===== config.mk =====
export PLATFORM = ihp-sg13g2
export DESIGN_NAME = mmul_seq
export DESIGN_NICKNAME = d
export VERILOG_FILES = /design/src/rtl/mmul_seq.sv
export SDC_FILE = /design/constraint.sdc
export NUM_CORES = 1
export LEC_CHECK = 0
export ABC_AREA = 1
export BUFFER_PORTS_ARGS = -buffer_cell sg13g2_buf_2
export CORE_ASPECT_RATIO = 1.1
export CORE_MARGIN = 22
export CORE_UTILIZATION = 30
export CTS_BUF_LIST = sg13g2_buf_16
export DETAILED_ROUTE_END_ITERATION = 16
export GPL_TIMING_DRIVEN = 0
export PLACE_DENSITY_LB_ADDON = 0.15
export SLEW_MARGIN = 20
export SYNTH_ARGS = -nofsm -noshare
export SYNTH_HDL_FRONTEND = slang
export SYNTH_SLANG_ARGS = --single-unit
export TNS_END_PERCENT = 5

===== constraint.sdc =====
create_clock -name clk -period 5.7 [get_ports clk]
set_input_delay 1.14 -clock clk [delete_from_list [all_inputs] [get_ports clk]]
set_output_delay 1.14 -clock clk [all_outputs]
set_load 0.01 [all_outputs]

===== src/rtl/mmul_seq.sv =====
// rtl/mmul_seq.sv - sequential signed Q(IW.FW) NxN matrix multiplier on one time-shared MAC
module mmul_seq #(
  parameter int N  = 2,
  parameter int IW = 8,
  parameter int FW = 8
) (
  input  logic                    clk,
  input  logic                    rst,
  input  logic [N*N*(IW+FW)-1:0]  a_in,
  input  logic [N*N*(IW+FW)-1:0]  b_in,
  input  logic                    in_valid,
  output logic                    in_ready,
  output logic [N*N*(IW+FW)-1:0]  res,
  output logic                    ovf,
  output logic                    out_valid,
  input  logic                    out_ready
);
  localparam int W  = IW + FW;
  localparam int XW = $clog2(N);
  localparam int AW = 2*W + XW;
  localparam logic [XW-1:0] last = XW'(N-1);
  // rounding and saturation run one bit wider than acc so the +half can never wrap
  localparam logic signed [AW:0] half  = (AW+1)'(1) <<< (FW-1);
  localparam logic signed [AW:0] max_v = {{(AW-W+2){1'b0}}, {(W-1){1'b1}}};
  localparam logic signed [AW:0] min_v = ~max_v;

  typedef enum logic [1:0] {IDLE, CALC, WRITE, DONE} state_t;
  state_t state, state_n;

  logic [N*N*W-1:0]      a_reg, b_reg;
  logic signed [AW-1:0]  acc;
  logic [XW-1:0]         i, j, k;

  logic signed [W-1:0]   a_el, b_el;
  logic signed [2*W-1:0] prod;
  logic signed [AW:0]    rnd, r;
  logic                  sat_hi, sat_lo;
  logic [W-1:0]          el;

  assign in_ready  = (state == IDLE);
  assign out_valid = (state == DONE);

  always_comb begin
    a_el   = a_reg[(int'(i)*N + int'(k))*W +: W];
    b_el   = b_reg[(int'(k)*N + int'(j))*W +: W];
    prod   = $signed({{W{a_el[W-1]}}, a_el}) * $signed({{W{b_el[W-1]}}, b_el});
    rnd    = $signed({acc[AW-1], acc}) + half;
    r      = rnd >>> FW;
    sat_hi = (r > max_v);
    sat_lo = (r < min_v);
    if (sat_hi)      el = {1'b0, {(W-1){1'b1}}};
    else if (sat_lo) el = {1'b1, {(W-1){1'b0}}};
    else             el = r[W-1:0];
  end

  always_ff @(posedge clk or negedge rst) begin
    if (!rst) state <= IDLE;
    else      state <= state_n;
  end

  always_comb begin
    state_n = state;
    case (state)
      IDLE:    if (in_valid) state_n = CALC;
      CALC:    if (k == last) state_n = WRITE;
      WRITE:   state_n = (i == last && j == last) ? DONE : CALC;
      DONE:    if (out_ready) state_n = IDLE;
      default: state_n = IDLE;
    endcase
  end

  always_ff @(posedge clk or negedge rst) begin
    if (!rst) begin
      a_reg <= '0;
      b_reg <= '0;
      acc   <= '0;
      i     <= '0;
      j     <= '0;
      k     <= '0;
      res   <= '0;
      ovf   <= 1'b0;
    end else begin
      case (state)
        IDLE: if (in_valid) begin
          a_reg <= a_in;
          b_reg <= b_in;
          acc   <= '0;
          i     <= '0;
          j     <= '0;
          k     <= '0;
          ovf   <= 1'b0;
        end
        CALC: begin
          acc <= acc + $signed({{XW{prod[2*W-1]}}, prod});
          k   <= (k == last) ? '0 : k + 1'b1;
        end
        WRITE: begin
          res[(int'(i)*N + int'(j))*W +: W] <= el;
          if (sat_hi || sat_lo) ovf <= 1'b1;
          acc <= '0;
          if (j == last) begin
            j <= '0;
            i <= (i == last) ? '0 : i + 1'b1;
          end else begin
            j <= j + 1'b1;
          end
        end
        default: ;
      endcase
    end
  end
endmodule


==> impl_metrics.csv, run 1 <==
group,metric,value,unit
global_route,antenna_found_initial,2,
finish,drive_above_1_share,0.147,
setup_path,cpMostUsedCell,"nand2_2",
placed_design,place_hpwl,95800,um
synth,synth.yosys.seq_area_share,0.264,
global_route,grt_pass1_wl,160000,um
route,drt_wl_total,111000,um
placed_design,place_ws,-1390,ps
setup_path,cp.required,5870,ps
placed_design,port_buffers,198,
finish,area_delta_synth_final,12.0,%
route,drt-pass1-iter-count,4,
global_route,track_usage,0.0801,
placed_design,gp_congestion,0.525,
setup_path,startpoint_type,"flop",
setup_path,cpMaxStageDelayCell,"dfrbpq_2",
timing,period_needed,5280,ps
synth,ys_ff_latch,231,
floorplan,core,0.142,sq mm
timing,finalClockSkew,11.6,ps
timing,fanout_violations,0,
timing,period_share,0.926,
route,vias,21100,
status,status,"finished, final reports clean",
synth,yosys.cell_types.count,35,
finish,multi_input_area,0.0276,sq mm
timing,setup_ws,423,ps
synth,yosys_warnings,1,
finish,design_area,0.0480,sq mm
floorplan,pin_count,199,
route,drc,0,
floorplan,die_h,440,um
global_route,grt_max_degree,9,
timing,final_max_slew_viol_count,0,
synth,ys_top_cells_by_area,"dfrbpq_1 26%, xor2_1 12%, xnor2_1 8.3%, nand2_1 7.1%, mux2_1 6.6%",
setup_path,crit_path_max_fanout,8,
job,drv_cap,0,
synth,syn_area_per_cell,13.2,sq um
finish,nFillCells,9508,
synth,syn_inst,3243,
clock_network,cts_max_path_buffers,3,
setup_path,cp_top_family,"XOR/XNOR gates",
synth,netlist.area_leader.share,0.264,
floorplan,start_util,0.303,
finish,final_nets,3778,
clock_network,cts_root_buffer,"buf_16",
placed_design,place_area,0.0456,sq mm
timing,hold_viol_final,0,
worst_hold_path,min_from,"acc[28]$_DFFE_PN0P_",
synth,synth_area,0.0428,sq mm
clock_network,cts_tree,"built",
synth,synth_area_leader_cell,"dfrbpq_1",
timing,tightest_slew,537,ps
clock_network,path_clk_slew,20,ps
setup_path,crit_path_end_kind,"flop",
route,ant_nets,0,
clock_network,cts-hold-fix-buffers,0,
timing,slew_headroom,0.786,
route,routed_via_density,5.78,
worst_hold_path,min_path_type,"flop to flop",
floorplan,fp-row-count,104,
finish,stdcell_count,3648,
finish,final_common_cell,"nand2_1",
setup_path,critPathMaxStageDelay,240,ps
timing,setup_violations,0,
finish,final_cell_mix,"412 x nand2_1, 361 x xor2_1, 355 x nor2_1",
synth,synth_fp_nets,3375,
global_route,gr-total-overflow,0,
placed_design,dp_cells,3573,
clock_network,numCtsBuffers,38,
timing,max_freq,190,MHz
route,first_iter_violations,763,
setup_path,crit-reg2reg-launch,"j$_DFFE_PN0P_",
clock_network,cts_max_level,3,
setup_path,startpoint,"j$_DFFE_PN0P_",
clock_network,clk_latency,280,ps
setup_path,arrival,5450,ps
clock_network,cts_num_sinks,231,
route,drt-wirelength-per-cell,30.5,um
setup_path,path_buf_inv,13,
floorplan,taps,0,
global_route,grt_pass1_vias,21700,
finish,ff_latch_area,0.0113,sq mm
floorplan,die_x,404,um
finish,antennaDiodeCount,0,
setup_path,criticalPathCategory,"flop to flop",
floorplan,die_area,0.178,sq mm
-- cells in the mapped netlist --
cell type	instances
a21o_1	130
nor2b_1	85
xnor2_1	245
nor3_1	6
nand2b_1	67
nor4_1	1
nand4_1	3
or2_2	2
buf_16	14
nand2_2	71
o21ai_1	124
buf_4	31
nand3_1	137
dfrbpq_1	231
and2_1	127
inv_4	4
or2_1	6
xor2_1	361
mux2_1	155
nor2_1	365
buf_1	64
buf_2	22
nor2_2	47
nand2_1	418
a21oi_1	194
inv_1	255
nand3b_1	11
a22oi_1	10
and2_2	1
nor2b_2	4
nand2b_2	10
buf_8	26
inv_2	8
inv_8	4
a21oi_2	4
-- through the flow --
| step | hold slack [ps] | util | setup TNS [ps] |
|---|---|---|---|
| finish | 289 | 0.339 | 0 |
| global placement | 281 | 0.315 | 0 |
| global route | 301 | 0.339 | -15.6 |
| CTS | 292 | 0.336 | 0 |
| floorplan | 268 | - | 0 |
| detailed placement | 284 | 0.322 | -16940 |
-- per-layer routing --
metal | vias up | global-route usage | wire length (um)
Metal5 | - | 0 | 0
Metal4 | 0 | 0.000893 | 1860
Metal3 | 211 | 0.131 | 49600
Metal2 | 9660 | 0.195 | 59600
Metal1 | 11200 | - | -
-- worst register-to-register path, delay by kind of cell, from the launching register on --
family,cells,stage delay [ps]
AOI/OAI and AO/OA,2,140
DFF,1,240
xor gates and xnor gates,11,1840
buffers and inverters,13,1390
and+or+nand+nor,23,1550
-- kinds of logic after synthesis --
logic type	synth area share
XOR/XNOR	0.205
flip-flops	0.264
AO/OA/AOI/OAI	0.110
AND/OR/NAND/NOR	0.263
multiplexers	0.0657
buffers and inverters	0.0917
-- area by class of cell --
cell class	instances	share of cell area
clock inverter	1	0.000113
timing repair buffer	363	0.0662
sequential	231	0.236
clock buffer	41	0.0388
buffer	157	0.0500
multi-input combinational	2584	0.576
inverter	271	0.0326
-- repair_timing --
action | 4_1_cts | 5_1_grt
resized for setup | 25 | 50
pin swaps | 18 | 53
endpoints found under the setup margin | 20 | 10
setup buffers | 2 | 31
-- worst paths after layout --
path	to	slack (ps)	cells past startpoint
worst min-delay path	acc[28]$_DFFE_PN0P_	290	2
worst max register to register	acc[32]$_DFFE_PN0P_	420	49
min in group asynchronous	res[5]$_DFFE_PN0P_	1610	3
worst max-delay path	acc[32]$_DFFE_PN0P_	420	49
worst min register to register	acc[28]$_DFFE_PN0P_	290	2
max in group asynchronous	b_reg[46]$_DFFE_PN0P_	3140	6
Power of run 1 is left out: the tool's default activity adds up to more than one toggle a clock period on the data nets, which glitch-free logic cannot reach.
==> run 2, diff against run 1 <==
--- a/config.mk
+++ b/config.mk
@@ -7,6 +7,8 @@
 export LEC_CHECK = 0
 export ABC_AREA = 1
 export BUFFER_PORTS_ARGS = -buffer_cell sg13g2_buf_2
+export CELL_PAD_IN_SITES_DETAIL_PLACEMENT = 0
+export CELL_PAD_IN_SITES_GLOBAL_PLACEMENT = 2
 export CORE_ASPECT_RATIO = 1.1
 export CORE_MARGIN = 22
 export CORE_UTILIZATION = 30
==> impl_metrics.csv, run 2 (same netlist as run 1, synthesis figures left out) <==
group,metric,value,unit
timing,slew_headroom,0.805,
finish,nFillCells,9510,
floorplan,core,0.142,sq mm
setup_path,crit-reg2reg-launch,"k$_DFFE_PN0P_",
finish,final_nets,3870,
global_route,antenna_found_initial,1,
floorplan,pin_count,199,
timing,max_freq,190,MHz
global_route,grt_max_degree,11,
finish,drive_above_1_share,0.148,
worst_hold_path,min_path_type,"flop to flop",
route,routed_via_density,5.72,
floorplan,start_util,0.303,
timing,tightest_slew,490,ps
setup_path,startpoint,"k$_DFFE_PN0P_",
setup_path,rr_worst_depth,55,
global_route,grt_pass1_wl,170000,um
route,drt-pass1-iter-count,5,
timing,period_needed,5260,ps
clock_network,numCtsBuffers,38,
clock_network,cts_tree,"built",
setup_path,r2r_end,"acc[31]$_DFFE_PN0P_",
route,first_iter_violations,773,
timing,setup_violations,0,
floorplan,die_h,440,um
finish,final_common_cell,"nand2_1",
placed_design,place_ws,-1500,ps
route,ant_nets,0,
clock_network,cts_max_path_buffers,3,
floorplan,die_x,404,um
finish,antennaDiodeCount,0,
global_route,track_usage,0.0840,
timing,final.setup.tns,0,ps
finish,area_delta_synth_final,13.7,%
setup_path,worstSetupEndpoint,"acc[31]$_DFFE_PN0P_",
placed_design,place_hpwl,99300,um
timing,period_share,0.923,
setup_path,cp.required,5860,ps
floorplan,die_area,0.178,sq mm
job,drv_cap,0,
clock_network,cts_root_buffer,"buf_16",
route,vias,21400,
setup_path,reg2reg_setup_slack,440,ps
timing,setup_ws,441,ps
placed_design,gp_congestion,0.526,
route,drt_wl_total,116000,um
setup_path,cpMaxStageDelayCell,"dfrbpq_2",
floorplan,fp-row-count,104,
setup_path,cpMostUsedCell,"buf_8",
clock_network,cts-hold-fix-buffers,0,
timing,fanout_violations,0,
placed_design,dp_cells,3576,
setup_path,critPathMaxStageDelay,230,ps
global_route,gr-total-overflow,0,
setup_path,startpoint_type,"flop",
clock_network,cts_num_sinks,231,
clock_network,clk_latency,280,ps
setup_path,arrival,5420,ps
timing,finalClockSkew,17.1,ps
setup_path,crit_path_max_fanout,8,
setup_path,criticalPathCategory,"flop to flop",
clock_network,path_clk_slew,30,ps
placed_design,port_buffers,198,
finish,final_cell_mix,"409 x nand2_1, 361 x xor2_1, 352 x nor2_1",
status,status,"finished, final reports clean",
setup_path,crit_path_end_kind,"flop",
clock_network,cts_max_level,3,
timing,final_max_slew_viol_count,0,
route,drt-wirelength-per-cell,31.1,um
floorplan,taps,0,
route,drc,0,
timing,rsz0062_at_grt,"yes",
global_route,grt_pass1_vias,22500,
finish,stdcell_count,3740,
timing,hold_viol_final,0,
[run 2: metrics by stage]
step	area, sq um	utilization	hold slack, ps
5_1_grt	48700	0.344	300
6_report	48700	0.344	290
2_1_floorplan	42800	-	268
4_1_cts	48100	0.340	292
3_5_place_dp	45600	0.322	285
3_3_place_gp	44600	0.315	282
[run 2: how the worst min path moves through the flow]
stage | from | endpoint | slack (ps) | cells past startpoint
after floorplan | acc[22]$_DFFE_PN0P_ | acc[22]$_DFFE_PN0P_ | 270 | 2
after global placement | a_reg[11]$_DFFE_PN0P_ | a_reg[11]$_DFFE_PN0P_ | 280 | 2
after detailed placement | b_reg[7]$_DFFE_PN0P_ | b_reg[7]$_DFFE_PN0P_ | 280 | 2
after CTS | a_reg[15]$_DFFE_PN0P_ | a_reg[15]$_DFFE_PN0P_ | 290 | 2
after global routing | b_reg[7]$_DFFE_PN0P_ | b_reg[7]$_DFFE_PN0P_ | 300 | 2
final | b_reg[7]$_DFFE_PN0P_ | b_reg[7]$_DFFE_PN0P_ | 290 | 2
[run 2: layout make-up]
cell class / instances / area (sq um) / area share
inverters: 271 / 1560 / 0.0321
plain buffers: 156 / 2340 / 0.0482
flip-flops and latches: 231 / 11300 / 0.233
clock buffers: 41 / 1860 / 0.0382
clock inverters: 1 / 5.44 / 0.000112
multi-input cells: 2584 / 27700 / 0.568
repair buffers: 456 / 3920 / 0.0804
[run 2: worst max-delay path: cells and delay by family, from the launching register on]
family                    cells  cell delay [ps]
DFF                           1              230
AOI/OAI and AO/OA             6              500
and+or+nand+nor              15             1030
buffers and inverters        27             2220
xor gates and xnor gates      7             1150
[run 2: metal layers]
metal   part of all wire  GRT usage  up-vias  routed length [um]
Metal4             0.013   0.000517        0                1530
Metal5                 0          0        -                   0
Metal3              0.44      0.136      175               51000
Metal2              0.55      0.206     9815               63800
Metal1                 -          -    11400                   -
[run 2: timing repair]
item	CTS	global route
endpoints found under the hold margin	0	0
pin swaps	52	55
gates resized for setup	45	44
gates cloned	0	0
setup buffers	75	47
endpoints found under the setup margin	21	13
Power of run 2 is left out for the same reason.
==> run 3, diff against run 2 <==
--- a/config.mk
+++ b/config.mk
@@ -6,7 +6,6 @@
 export NUM_CORES = 1
 export LEC_CHECK = 0
 export ABC_AREA = 1
-export BUFFER_PORTS_ARGS = -buffer_cell sg13g2_buf_2
 export CELL_PAD_IN_SITES_DETAIL_PLACEMENT = 0
 export CELL_PAD_IN_SITES_GLOBAL_PLACEMENT = 2
 export CORE_ASPECT_RATIO = 1.1
@@ -14,6 +13,7 @@
 export CORE_UTILIZATION = 30
 export CTS_BUF_LIST = sg13g2_buf_16
 export DETAILED_ROUTE_END_ITERATION = 16
+export DONT_BUFFER_PORTS = 1
 export GPL_TIMING_DRIVEN = 0
 export PLACE_DENSITY_LB_ADDON = 0.15
 export SLEW_MARGIN = 20
==> impl_metrics.csv, run 3 (same netlist as run 1, synthesis figures left out) <==
group,metric,value,unit
clock_network,cts_max_level,3,
clock_network,cts_max_path_buffers,3,
floorplan,fp-row-count,104,
route,drt-pass1-iter-count,5,
setup_path,arrival,5400,ps
route,routed_via_density,5.90,
floorplan,die_h,440,um
timing,final_max_slew_viol_count,0,
setup_path,crit_path_max_fanout,8,
setup_path,crit_path_end_kind,"flop",
global_route,grt_pass1_vias,21200,
timing,period_share,0.919,
finish,final_cell_mix,"412 x nand2_1, 361 x xor2_1, 350 x nor2_1",
timing,period_needed,5240,ps
global_route,grt_pass1_wl,163000,um
route,drc,0,
route,drt_wl_total,113000,um
floorplan,taps,0,
setup_path,r2r_end,"acc[32]$_DFFE_PN0P_",
placed_design,dp_cells,3335,
clock_network,numCtsBuffers,39,
timing,finalClockSkew,13.6,ps
timing,tightest_slew,505,ps
setup_path,startpoint,"k$_DFFE_PN0P_",
global_route,grt_max_degree,232,
clock_network,cts_tree,"built",
finish,final_nets,3614,
setup_path,startpoint_type,"flop",
route,vias,20600,
global_route,track_usage,0.0811,
timing,fanout_violations,0,
floorplan,die_area,0.178,sq mm
route,ant_nets,0,
setup_path,cpMaxStageDelayCell,"dfrbpq_2",
status,status,"finished, final reports clean",
floorplan,core,0.142,sq mm
placed_design,port_buffers,0,
setup_path,rr_worst_depth,54,
finish,antennaDiodeCount,0,
finish,drive_above_1_share,0.103,
setup_path,crit-reg2reg-launch,"k$_DFFE_PN0P_",
setup_path,cpMostUsedCell,"nand2_2",
global_route,gr-total-overflow,0,
global_route,antenna_found_initial,2,
finish,nFillCells,9509,
setup_path,worstSetupEndpoint,"acc[32]$_DFFE_PN0P_",
clock_network,clk_latency,280,ps
clock_network,cts_root_buffer,"buf_16",
worst_hold_path,min_path_type,"flop to flop",
setup_path,cp.required,5860,ps
clock_network,cts_num_sinks,231,
clock_network,cts-hold-fix-buffers,0,
route,drt-wirelength-per-cell,32.3,um
floorplan,pin_count,199,
floorplan,die_x,404,um
job,drv_cap,0,
route,first_iter_violations,829,
timing,hold_viol_final,0,
setup_path,reg2reg_setup_slack,460,ps
floorplan,start_util,0.303,
finish,utilization,0.329,
clock_network,path_clk_slew,20,ps
timing,setup_violations,0,
setup_path,critPathMaxStageDelay,240,ps
setup_path,criticalPathCategory,"flop to flop",
placed_design,place_hpwl,94700,um
placed_design,gp_congestion,0.526,
timing,max_freq,191,MHz
timing,slew_headroom,0.798,
worst_hold_path,min_from,"a_reg[15]$_DFFE_PN0P_",
finish,final_common_cell,"nand2_1",
finish,area_delta_synth_final,8.65,%
finish,stdcell_count,3484,
## run 3: cell count changes in the layout (fill, tap and decap cells not counted), moves of 2 or more
cell and change:
buf_8 -4, nand2_1 +3, nor2_1 -2, buf_4 +6, buf_16 +2, buf_1 -60
nor2_2 +2, nand2_2 -3, buf_2 -200
## run 3: how the worst min path moves through the flow
stage | to | cells after the start
floorplan | acc[22]$_DFFE_PN0P_ | 2
global placement | b_reg[10]$_DFFE_PN0P_ | 2
detailed placement | a_reg[15]$_DFFE_PN0P_ | 2
CTS | a_reg[15]$_DFFE_PN0P_ | 2
global route | a_reg[45]$_DFFE_PN0P_ | 2
finish | a_reg[15]$_DFFE_PN0P_ | 2
## run 3: cell type report
type / count / area, sq um / area share
timing repair buffer: 199 / 1720 / 0.0370
buffer: 156 / 2330 / 0.0500
inverter: 271 / 1560 / 0.0336
clock buffer: 42 / 1910 / 0.0410
sequential: 231 / 11300 / 0.243
clock inverter: 1 / 10.9 / 0.000234
multi-input combinational: 2584 / 27700 / 0.595
## run 3: routing by layer
layer / vias up / routed length, um / GRT usage
Metal4: 0 / 1730 / 0.000870
Metal1: 10900 / - / -
Metal5: - / 0 / 0
Metal3: 237 / 48900 / 0.130
Metal2: 9440 / 61900 / 0.201
## run 3: metrics by stage
stage                     setup TNS, ps  worst slack (ps)  hold WS, ps  area, sq um
after floorplan                       0              1760          268        42800
after global placement                0               690          279        42800
after detailed placement         -18940             -1520          283        43500
after CTS                             0              4.15          290        45800
after global routing              -19.3             -12.0          308        46500
final                                 0               462          288        46500
## run 3: timing repair
action | 4_1_cts | 5_1_grt
setup buffers | 46 | 60
gates resized for setup | 35 | 54
pin swaps | 36 | 76
endpoints found under the setup margin | 21 | 12
## run 3: worst max-delay path: cells and delay by family (launching register included)
| family | cells | cell delay, ps |
|---|---|---|
| buffers and inverters | 19 | 1760 |
| and+or+nand+nor | 24 | 1580 |
| xor gates and xnor gates | 8 | 1320 |
| DFF | 1 | 240 |
| AOI/OAI and AO/OA | 3 | 210 |
Power of run 3 is left out for the same reason.
